## src/rtl/coax_pkg.sv

```systemverilog
// Shared constants and receiver state encoding for the 3270 coax link.
// Timing constants are in 18.869 MHz clock cycles.
package coax_pkg;

  localparam int CLOCKS_PER_BIT = 8;
  localparam int WINDOW         = 2;
  localparam int QUIESCE_BITS   = 5;
  localparam int CV_CLOCKS      = 12;
  localparam int END_CLOCKS     = 2 * CLOCKS_PER_BIT;

  typedef enum logic [2:0] {
    RX_IDLE,
    RX_QUIESCE,
    RX_CV_HIGH,
    RX_CV_LOW,
    RX_SYNC,
    RX_DATA,
    RX_PARITY,
    RX_END
  } rx_state_t;

endpackage

```

## src/rtl/coax_rx_bit_timer.sv

```systemverilog
// Synchronizer, edge detector and digital PLL that recovers biphase mid-bit
// transitions. All outputs are registered and mutually aligned.
module coax_rx_bit_timer
  import coax_pkg::*;
(
  input  logic clk,
  input  logic reset,
  input  logic rx,
  input  logic hunt,
  output logic rx_bit,
  output logic bit_valid,
  output logic timeout,
  output logic rx_edge,
  output logic rx_sync
);

  localparam logic [3:0] WIN_LO = 4'(CLOCKS_PER_BIT - WINDOW);
  localparam logic [3:0] WIN_HI = 4'(CLOCKS_PER_BIT + WINDOW);

  logic       meta;
  logic       sync;
  logic       last;
  logic [3:0] cnt;
  logic       raw_edge;
  logic       rising;
  logic       in_window;
  logic       accept;

  // cnt is the offset of the current edge from the last accepted mid-bit edge;
  // it parks at WIN_HI+1 after a timeout so only a hunt can relock it.
  assign raw_edge  = sync ^ last;
  assign rising    = sync & ~last;
  assign in_window = (cnt >= WIN_LO) && (cnt <= WIN_HI);
  assign accept    = hunt ? rising : (raw_edge && in_window);
  assign rx_sync   = last;

  always_ff @(posedge clk or posedge reset) begin
    if (reset) begin
      meta      <= 1'b0;
      sync      <= 1'b0;
      last      <= 1'b0;
      cnt       <= WIN_HI + 4'd1;
      rx_bit    <= 1'b0;
      bit_valid <= 1'b0;
      timeout   <= 1'b0;
      rx_edge   <= 1'b0;
    end else begin
      meta      <= rx;
      sync      <= meta;
      last      <= sync;
      rx_edge   <= raw_edge;
      bit_valid <= accept;
      timeout   <= !accept && (cnt == WIN_HI);
      if (accept) begin
        rx_bit <= sync;
        cnt    <= 4'd1;
      end else if (cnt <= WIN_HI) begin
        cnt <= cnt + 4'd1;
      end
    end
  end

endmodule

```

## src/rtl/coax_rx.sv

```systemverilog
// 3270 coax receiver: start-sequence detection, 10-bit word deframing and
// parity/mid-bit error reporting on top of the recovered bit stream.
module coax_rx
  import coax_pkg::*;
(
  input  logic       clk,
  input  logic       reset,
  input  logic       rx,
  output logic       active,
  output logic [9:0] data,
  output logic       data_strobe,
  output logic       parity_error,
  output logic       loss_of_midbit
);

  localparam logic [3:0] ONES_MIN = 4'(QUIESCE_BITS);
  localparam logic [3:0] CV_LO    = 4'(CV_CLOCKS - WINDOW);
  localparam logic [3:0] CV_HI    = 4'(CV_CLOCKS + WINDOW);
  localparam logic [3:0] CV_START = 4'(CLOCKS_PER_BIT + WINDOW + 1);
  localparam logic [4:0] END_LAST = 5'(END_CLOCKS - 1);

  rx_state_t  state;
  rx_state_t  next_state;
  logic       rx_bit, bit_valid, timeout, rx_edge, rx_sync, hunt;
  logic [3:0] ones_count, cv_cnt, bit_index;
  logic [4:0] end_cnt;
  logic [9:0] shreg;
  logic       cv_in_window, cv_late;
  logic       active_next, strobe_next, perr_next, loss_next;

  assign hunt = (state == RX_IDLE) || (state == RX_CV_LOW);

  coax_rx_bit_timer u_bit_timer (
    .clk       (clk),
    .reset     (reset),
    .rx        (rx),
    .hunt      (hunt),
    .rx_bit    (rx_bit),
    .bit_valid (bit_valid),
    .timeout   (timeout),
    .rx_edge   (rx_edge),
    .rx_sync   (rx_sync)
  );

  // cv_cnt tracks the offset of the edge seen this cycle from the last
  // mid-bit edge (CV_HIGH) or from the falling CV edge (CV_LOW).
  assign cv_in_window = (cv_cnt >= CV_LO) && (cv_cnt <= CV_HI);
  assign cv_late      = cv_cnt > CV_HI;

  always_ff @(posedge clk or posedge reset) begin
    if (reset) begin
      state      <= RX_IDLE;
      ones_count <= 4'd0;
      cv_cnt     <= 4'd0;
      bit_index  <= 4'd0;
      end_cnt    <= 5'd0;
      shreg      <= 10'd0;
    end else begin
      state <= next_state;
      if (state == RX_IDLE) ones_count <= 4'd1;
      else if (state == RX_QUIESCE && bit_valid && rx_bit && ones_count != 4'hf)
        ones_count <= ones_count + 4'd1;
      if (state == RX_QUIESCE) cv_cnt <= CV_START;
      else if (state == RX_CV_HIGH && rx_edge) cv_cnt <= 4'd1;
      else if (cv_cnt != 4'hf) cv_cnt <= cv_cnt + 4'd1;
      if (state != RX_DATA) bit_index <= 4'd9;
      else if (bit_valid) bit_index <= bit_index - 4'd1;
      if (state == RX_DATA && bit_valid) shreg <= {shreg[8:0], rx_bit};
      end_cnt <= (state == RX_END) ? end_cnt + 5'd1 : 5'd0;
    end
  end

  always_comb begin
    next_state = state;
    case (state)
      RX_IDLE:
        if (rx_edge && rx_sync) next_state = RX_QUIESCE;
      RX_QUIESCE:
        if (bit_valid && !rx_bit) next_state = RX_IDLE;
        else if (timeout)
          next_state = (ones_count >= ONES_MIN && rx_sync) ? RX_CV_HIGH : RX_IDLE;
      RX_CV_HIGH:
        if (rx_edge) next_state = cv_in_window ? RX_CV_LOW : RX_IDLE;
        else if (cv_late) next_state = RX_IDLE;
      RX_CV_LOW:
        if (rx_edge) next_state = (cv_in_window && rx_sync) ? RX_DATA : RX_IDLE;
        else if (cv_late) next_state = RX_IDLE;
      RX_SYNC:
        if (timeout) next_state = RX_IDLE;
        else if (bit_valid) next_state = rx_bit ? RX_DATA : RX_END;
      RX_DATA:
        if (timeout) next_state = RX_IDLE;
        else if (bit_valid && bit_index == 4'd0) next_state = RX_PARITY;
      RX_PARITY:
        if (timeout) next_state = RX_IDLE;
        else if (bit_valid) next_state = RX_SYNC;
      RX_END:
        if (rx_edge || end_cnt == END_LAST) next_state = RX_IDLE;
      default:
        next_state = RX_IDLE;
    endcase
  end

  // data_strobe is a one-cycle valid with no back-pressure; data holds
  // its value until the next strobe.
  always_comb begin
    active_next = next_state inside {RX_SYNC, RX_DATA, RX_PARITY, RX_END};
    strobe_next = (state == RX_PARITY) && bit_valid;
    perr_next   = strobe_next && (^{shreg, rx_bit});
    loss_next   = (state inside {RX_SYNC, RX_DATA, RX_PARITY}) && timeout;
  end

  always_ff @(posedge clk or posedge reset) begin
    if (reset) begin
      active         <= 1'b0;
      data           <= 10'd0;
      data_strobe    <= 1'b0;
      parity_error   <= 1'b0;
      loss_of_midbit <= 1'b0;
    end else begin
      active         <= active_next;
      data_strobe    <= strobe_next;
      parity_error   <= perr_next;
      loss_of_midbit <= loss_next;
      if (strobe_next) data <= shreg;
    end
  end

endmodule
```

## config.mk

```make
export PLATFORM = ihp-sg13g2
export DESIGN_NAME = coax_rx
export DESIGN_NICKNAME = d
export VERILOG_FILES = /design/src/rtl/coax_pkg.sv /design/src/rtl/coax_rx_bit_timer.sv /design/src/rtl/coax_rx.sv
export SDC_FILE = /design/constraint.sdc
export NUM_CORES = 1
export LEC_CHECK = 0
export BUFFER_PORTS_ARGS = -buffer_cell sg13g2_buf_2
export CELL_PAD_IN_SITES_DETAIL_PLACEMENT = 0
export CELL_PAD_IN_SITES_GLOBAL_PLACEMENT = 1
export CORE_UTILIZATION = 49
export DETAILED_ROUTE_END_ITERATION = 12
export GPL_TIMING_DRIVEN = 1
export PLACE_DENSITY = 0.88
export SYNTH_ARGS = -nofsm -noshare
export SYNTH_HDL_FRONTEND = slang
export SYNTH_SLANG_ARGS = --single-unit
export TNS_END_PERCENT = 5
```

## constraint.sdc

```tcl
create_clock -name clk -period 1.5 [get_ports clk]
set_input_delay 0.15 -clock clk [delete_from_list [all_inputs] [get_ports clk]]
set_output_delay 0.15 -clock clk [all_outputs]
set_load 0.05 [all_outputs]
```

==> run metrics, run 1 <==
Setup crit start kind flop; Post-Synthesis Cells between 200 and 250; max-fanout violation count 0; Worst EP required roughly 1.6 ns; Seq/Total Area, Yosys between 50% and 60%; Max Fclk ~770 MHz; Setup Crit Path Kind reg -> reg; RSZ-0062 raised after global routing false; status finished clean; Nets 281; Pins Over Slew Limit 0; Tcrit/Tclk final 86.80%; post-detail-place hpwl 4678 um; via count 1749; Top cell by count, worst path buf_1; Antenna Violating Nets Remaining 0; largest area contributor in the netlist dfrbpq_1; post-CTS resize count 0; syn_nets about 240; die area 17390 um2; row cnt 25; TritonCTS clock tree built; yosys warns 1; Starting Density 50.43%; distinct cell type count after synthesis 28; layout cell share with drive strength beyond 1 about 10%; crit-path max FO 8; pre-CTS setup slack approximately 0.23 ns; ranking of synthesized cells by area dfrbpq_1 58%, mux2_1 7.9%, xnor2_1 3.8%; Hold Path Class reg -> reg; final std cells w/o fill about 280; clock sink count 54; CP top delay family buffers and inverters; Routed WL per cell between 20 and 25 um; Post-Syn Area around 4600 um2; largest net degree at the start of global routing 9; vias per inst 6.291; pwr/cell area 643.1 nW/um2; Clk Latency, worst-skew pair between 0.2 and 0.25 ns; commonest cells after routing, fill and taps aside 54 x dfrbpq_1, 20 x mux2_1, 17 x nor2_1, 17 x buf_2; most common cell after layout, fill and taps aside dfrbpq_1; Fin. Hold Viols 0; Core Region just over 9000 um2; register area 2645 um2; total CTS buffers 9; placed cells around 270; area share of the largest cell type after synthesis ~58%; H-tree levels 3; total track usage around 5.4%; vias in the first global route roughly 1800; CP endpoint kind flop; DRC viols 0; RePlAce Congestion between 0.4 and 0.5; final setup fails 0; antenna violations before repair 0; Critical Path AT about 1.4 ns; Critical path buffers and inverters 3; Setup Skew between 0.005 and 0.006 ns; Die H roughly 130 um; antenna cell count 0; Crit path largest cell delay 0.26 ns; flops & latches, synth 54; area delta synth->final 8.327%; final WL between 6000 and 7000 um; IO Pins 17; clock tree root buffer cell buf_4; Leak roughly 280 nW; Synth Area per Inst 19.24 um2; Worst-path clk slew ~0.050 ns; Worst Tran Pin Value 0.2326 ns; maximum VDD drop approximately 0.0038 V; final setup TNS 0 ns; Die W 131.9 um; fillers between 500 and 600; CP Cell Sequence buf_1 -> inv_1 -> and4_1 -> buf_1 -> mux2_1; total power 0.003203 W; Clock Tree Buf Depth 2; initial DRC count ~130; first-pass GRT wire length between 10000 and 15000 um; TAP cells 0; port bufs 16; Worst path slowest cell and4_1; 1st-pass router iterations 4; footprint of the multi-input gates approximately 1800 um2; minimum clock period after layout around 1.3 ns; GRT overflow 0; max_cap viols 0; Max-slew headroom about nine tenths; setup ws final between 0.15 and 0.2 ns
-- stage by stage --
stage	hold slack (ns)	area, um2	utilization (%)
2_1_floorplan	0.1822	4598	-
3_3_place_gp	0.1846	4823	52.90
3_5_place_dp	0.1842	4823	52.90
4_1_cts	0.1976	4981	54.63
5_1_grt	0.1996	4981	54.63
6_report	0.1971	4981	54.63
-- worst paths after layout --
check	start	end	slack [ns]	cells past startpoint
worst max-delay path	state[0]$_DFF_PP0_	data[3]$_DFFE_PP0P_	0.20	5
worst min-delay path	u_bit_timer.meta$_DFF_PP0_	u_bit_timer.sync$_DFF_PP0_	0.20	0
worst max register to register	state[0]$_DFF_PP0_	data[3]$_DFFE_PP0P_	0.20	5
worst min register to register	u_bit_timer.meta$_DFF_PP0_	u_bit_timer.sync$_DFF_PP0_	0.20	0
max in group asynchronous	reset	data[8]$_DFFE_PP0P_	0.87	4
min in group asynchronous	reset	u_bit_timer.cnt[1]$_DFFE_PP1P_	0.25	2
-- state kept, by name (all words and copies together), names as in the netlist --
register,count
active,1
bit_index,4
cv_cnt,4
data,10
data_strobe,1
end_cnt,5
loss_of_midbit,1
ones_count,4
parity_error,1
shreg,10
state,2
u_bit_timer.bit_valid,1
u_bit_timer.cnt,4
u_bit_timer.meta,1
u_bit_timer.rx_bit,1
u_bit_timer.rx_edge,1
u_bit_timer.rx_sync,1
u_bit_timer.sync,1
u_bit_timer.timeout,1
-- layer usage --
metal   routed length (um)  up-vias  share of wire [%]  global-route usage [%]
Metal1                   -      951                  -                       -
Metal2                3530      780                 55                   13.80
Metal3                2785       18                 44                   8.333
Metal4                  57        0               0.89                       0
Metal5                   0        -                  0                       0
-- cell usage after synthesis --
master    count
nand2b_1      8
and4_1        3
a22oi_1       4
nand4_1       3
inv_1        10
buf_2         5
or2_2         1
nand2_1      14
or2_1         3
a221oi_1      1
dfrbpq_1     54
o21ai_1      14
or4_1         1
or3_1         1
buf_1         1
xnor2_1      12
nor2b_1       5
nand3_1      15
a21o_1        4
and3_1        2
nor3_1        8
xor2_1        7
nor4_1        3
nor2_1       17
a21oi_1      13
nand3b_1      3
mux2_1       20
and2_1        7
-- worst register-to-register path, stage by stage (launching register included) --
cell and delay, ns:
dfrbpq_1 0.21, buf_1 0.12, inv_1 0.12, and4_1 0.27, buf_1 0.25, mux2_1 0.23
-- logic make-up after synthesis --
family / count (synthesis) / share of synthesized area, %
AND/OR/NAND/NOR: 94 / 18.55
flip-flops: 54 / 57.54
AO/OA/AOI/OAI: 36 / 7.692
multiplexers: 20 / 7.893
XOR/XNOR: 19 / 5.999
buffers and inverters: 16 / 2.328
-- cell type report --
type / instances / share of cell area (%)
clock inverters: 2 / 0.2186
flip-flops and latches: 54 / 53.11
multi-input cells: 169 / 37.05
clock buffers: 9 / 2.623
repair buffers: 34 / 5.902
inverters: 10 / 1.093
-- report_power, final --
group	total (W)	switching [W]	internal, W
combinational	0.000475	0.000262	0.000213
sequential	0.00222	0.000111	0.00211
clock	0.000511	0.000285	0.000225
-- what timing repair did --
action	in CTS	in global routing
hold endpoints to repair	1	0
hold buffers	1	0
setup buffers	0	0
(Power assumes the default switching activity.)
==> inputs of run 2 (changes only) <==
Settings changed: CORE_UTILIZATION 49 to 53, PLACE_DENSITY 0.88 to 0.94, RECOVER_POWER set to 25.
Clock period 1.5 ns to 1.7 ns, I/O delays scaled along.
==> run metrics, run 2 (same netlist as run 1, synthesis figures left out) <==
Hold Path Class in -> reg; commonest cells after routing, fill and taps aside 54 x dfrbpq_1, 20 x mux2_1, 18 x buf_1, 17 x nor2_1; Fin. Hold Viols 0; Max-slew headroom 89.01%; largest net degree at the start of global routing 9; RSZ-0062 raised after global routing false; Clk Latency, worst-skew pair between 0.2 and 0.25 ns; Max Fclk around 760 MHz; post-CTS resize count 0; Critical Path AT ~1.4 ns; Worst-path clk slew ~0.050 ns; pwr/cell area roughly 570 nW/um2; status finished clean; Die H about 130 um; port bufs 16; area delta synth->final 7.735%; Tcrit/Tclk final around 80%; layout cell share with drive strength beyond 1 under 10%; Clock Power Share between 15 and 20%; total power ~0.0028 W; final setup fails 0; most common cell after layout, fill and taps aside dfrbpq_1; GRT overflow 0; Setup crit start kind flop; die area roughly 16000 um2; max_cap viols 0; Nets between 200 and 300; vias in the first global route between 1500 and 2000; 1st-pass router iterations 4; H-tree levels 3; clock sink count 54; Leak 242.7 nW; Sw Share between 20% and 30%; via count 1756; Setup Crit Path Kind reg -> reg; final setup TNS 0 ns; Starting Density 54.71%; Worst EP required roughly 1.8 ns; row cnt 24; net switching power 0.0005871 W; TAP cells 0; combinational share of power between 10 and 15%; first-pass GRT wire length 10500 um; max-fanout violation count 0; post-detail-place hpwl approximately 4600 um; CP endpoint kind flop; Hold WS 0.03191 ns; Power Internal 0.002242 W; Post-CTS Setup Bufs 0; biggest regs data: 10 flops, shreg: 10 flops, end_cnt: 5 flops; Post-CTS Hold Fix Bufs 0; vias per inst ~6.3; antenna cell count 0; Pins Over Slew Limit 0; maximum VDD drop a little over 0.005 V; clock tree root buffer cell buf_4; Core Region 8404 um2; RePlAce Congestion 0.4528; share of total power in sequential cells between 60 and 70%; minimum clock period after layout approximately 1.3 ns; final WL about 6200 um; total CTS buffers 9; TritonCTS clock tree built; Worst Tran Pin Value 0.2755 ns; Die W ~130 um; placed cells ~270; final std cells w/o fill 277; antenna violations before repair 0; Antenna Violating Nets Remaining 0; Clock Tree Buf Depth 2; Routed WL per cell about 22 um; crit-path max FO 7; DRC viols 0; IO Pins 17; Setup Skew 0.004242 ns; initial DRC count 130; total track usage approximately 5.7%
run 2: cell types whose count changed in the layout (fill, tap and decap cells not counted):
| cell | previous run | this run |
|---|---|---|
| buf_1 | 15 | 18 |
| buf_4 | 10 | 9 |
| dlygate4sd3_1 | 1 | 0 |
| buf_2 | 17 | 15 |
run 2: final timing paths:
path / startpoint / endpoint / slack [ns] / cells past startpoint
worst max-delay path: state[0]$_DFF_PP0_ / shreg[8]$_DFFE_PP0P_ / 0.38 / 6
worst min-delay path: rx / u_bit_timer.meta$_DFF_PP0_ / 0.03 / 1
worst max register to register: state[0]$_DFF_PP0_ / shreg[8]$_DFFE_PP0P_ / 0.38 / 6
worst min register to register: u_bit_timer.meta$_DFF_PP0_ / u_bit_timer.sync$_DFF_PP0_ / 0.20 / 0
max in group asynchronous: reset / end_cnt[2]$_DFF_PP0_ / 0.89 / 4
min in group asynchronous: reset / u_bit_timer.sync$_DFF_PP0_ / 0.25 / 2
run 2: area by class of cell:
type                       count  area (um2)
fill                         416        3451
sequential                    54        2645
multi-input combinational    169        1845
timing repair buffer          33       266.7
clock buffer                   9       130.6
inverter                      10       54.43
clock inverter                 2       10.89
run 2: critical path, cell delays in order (launching register included):
cell	delay, ns
dfrbpq_1	0.22
buf_1	0.14
nand2b_1	0.12
nor2_1	0.14
and2_1	0.18
buf_1	0.21
mux2_1	0.20
run 2: power groups by stage:
| stage | clock [W] | combinational [W] | sequential (W) |
|---|---|---|---|
| floorplan | 0 | 0.000335 | 0.00195 |
| global placement | 0 | 0.000410 | 0.00198 |
| detailed placement | 0 | 0.000416 | 0.00198 |
| CTS | 0.000469 | 0.000418 | 0.00195 |
| global route | 0.000516 | 0.000473 | 0.00197 |
| finish | 0.000456 | 0.000417 | 0.00196 |
run 2: metrics by stage:
stage,utilization [%],setup slack (ns),instance area [um2]
after global placement,57.30,0.4711,4815
final,58.94,0.3796,4953
after floorplan,-,0.3764,4598
after global routing,58.94,0.2416,4953
after detailed placement,57.30,0.4036,4815
after CTS,58.98,0.3836,4957
run 2: metal layers:
metal | routed length (um) | up-vias | GRT usage (%)
Metal2 | 3503 | 791 | 15.04
Metal5 | 0 | - | 0
Metal3 | 2623 | 17 | 8.556
Metal4 | 65 | 0 | 0
Metal1 | - | 948 | -
==> inputs of run 3 (changes only) <==
Settings changed: CORE_UTILIZATION 53 to 49, PLACE_DENSITY 0.94 to 0.88.
Clock period 1.7 ns to 1.33 ns, I/O delays scaled along.
==> run metrics, run 3 (same netlist as run 1, synthesis figures left out) <==
pwr/cell area between 700 and 800 nW/um2; max-fanout violation count 0; Max-slew headroom ~91%; Antenna Violating Nets Remaining 0; Tcrit/Tclk final 84.82%; Setup Skew 0.006133 ns; via count 1710; Setup Crit Path Kind reg -> reg; Worst path slowest cell dfrbpq_1; Nets between 200 and 300; Clock Tree Buf Depth 2; GRT overflow 0; most common cell after layout, fill and taps aside dfrbpq_1; Worst-path clk slew 0.05 ns; Worst Tran Pin Value ~0.23 ns; crit-path max FO 8; row cnt 25; Post-CTS Hold Fix Bufs 1; port bufs 16; total CTS buffers 9; Max Fclk slightly below 900 MHz; Crit path largest cell delay 0.25 ns; initial DRC count 67; final setup fails 0; maximum VDD drop about 0.0056 V; Starting Density around half; CP endpoint kind flop; clock sink count 54; clock tree root buffer cell buf_4; Cell Area, Placed 4834 um2; Routed WL per cell about 22 um; Critical path buffers and inverters 1; Pins Over Slew Limit 0; Clk Latency, worst-skew pair about 0.23 ns; first-pass GRT wire length 10300 um; max_cap viols 0; biggest regs data: 10 flops, shreg: 10 flops, end_cnt: 5 flops; TAP cells 0; post-detail-place hpwl approximately 4600 um; commonest cells after routing, fill and taps aside 54 x dfrbpq_1, 20 x mux2_1, 20 x buf_2, 17 x nor2_1, 15 x nand3_1; pre-CTS setup slack roughly 0.22 ns; Post-CTS Setup Bufs 0; final WL ~6200 um; Hold WS between 0.15 and 0.2 ns; Core Region about 9100 um2; H-tree levels 3; Worst EP required 1.45 ns; register area 2645 um2; DRC viols 0; Die W 131.9 um; setup ws final between 0.2 and 0.25 ns; antenna violations before repair 0; Critical Path AT ~1.3 ns; Leak roughly 280 nW; vias in the first global route about 1800; status finished clean; largest net degree at the start of global routing 9; fillers about 500; post-CTS resize count 0; CP Cell Sequence nand2b_1 -> nor2_1 -> and2_1 -> buf_8 -> mux2_1; TritonCTS clock tree built; vias per inst between 6 and 7; area delta synth->final 8.485%; footprint of the multi-input gates approximately 1800 um2; Design Area, Final approximately 5000 um2; CP top delay family simple AND/OR/NAND/NOR gates; final setup TNS 0 ns; antenna cell count 0; layout cell share with drive strength beyond 1 11.19%; die area around 17000 um2; Die H 131.9 um; Hold Path Class reg -> reg; total track usage between 5 and 6%; Final Util between 50% and 60%; Fin. Hold Viols 0; 1st-pass router iterations 4; RSZ-0062 raised after global routing false; IO Pins 17; minimum clock period after layout 1.128 ns; Setup crit start kind flop; RePlAce Congestion between 0.4 and 0.5
run 3: per-layer routing:
metal	GRT usage [%]	vias up	part of all wire (%)	wire length [um]
Metal4	0	0	1.2	77
Metal1	-	948	-	-
Metal5	0	-	0	0
Metal3	7.703	18	44	2753
Metal2	13.96	744	54	3380
run 3: worst paths after layout:
| path | start | end | slack (ns) | cells after the start |
|---|---|---|---|---|
| max in group asynchronous | reset | cv_cnt[2]$_DFFE_PP0P_ | 0.69 | 4 |
| setup reg to reg | state[1]$_DFF_PP0_ | shreg[3]$_DFFE_PP0P_ | 0.20 | 5 |
| min in group asynchronous | reset | bit_index[0]$_DFFE_PP0P_ | 0.23 | 2 |
| setup / recovery | state[1]$_DFF_PP0_ | shreg[3]$_DFFE_PP0P_ | 0.20 | 5 |
| hold / removal | u_bit_timer.meta$_DFF_PP0_ | u_bit_timer.sync$_DFF_PP0_ | 0.20 | 0 |
| hold reg to reg | u_bit_timer.meta$_DFF_PP0_ | u_bit_timer.sync$_DFF_PP0_ | 0.20 | 0 |
run 3: final cells by class:
type | instances | area share, %
clock buffers | 9 | 2.619
clock inverters | 2 | 0.2183
inverters | 10 | 1.091
multi-input cells | 169 | 37.00
flip-flops and latches | 54 | 53.04
repair buffers | 33 | 6.039
run 3: power by group:
part,switching [W],total [W],internal [W]
combinational,0.000281,0.000517,0.000235
sequential,0.000132,0.00251,0.00237
clock,0.000323,0.000577,0.000254
run 3: per-stage QoR:
stage / total power [W] / instances
4_1_cts: 0.003631 / 277
3_5_place_dp: 0.003053 / 265
3_3_place_gp: 0.003050 / 265
5_1_grt: 0.003770 / 277
6_report: 0.003600 / 277
2_1_floorplan: 0.002927 / 239
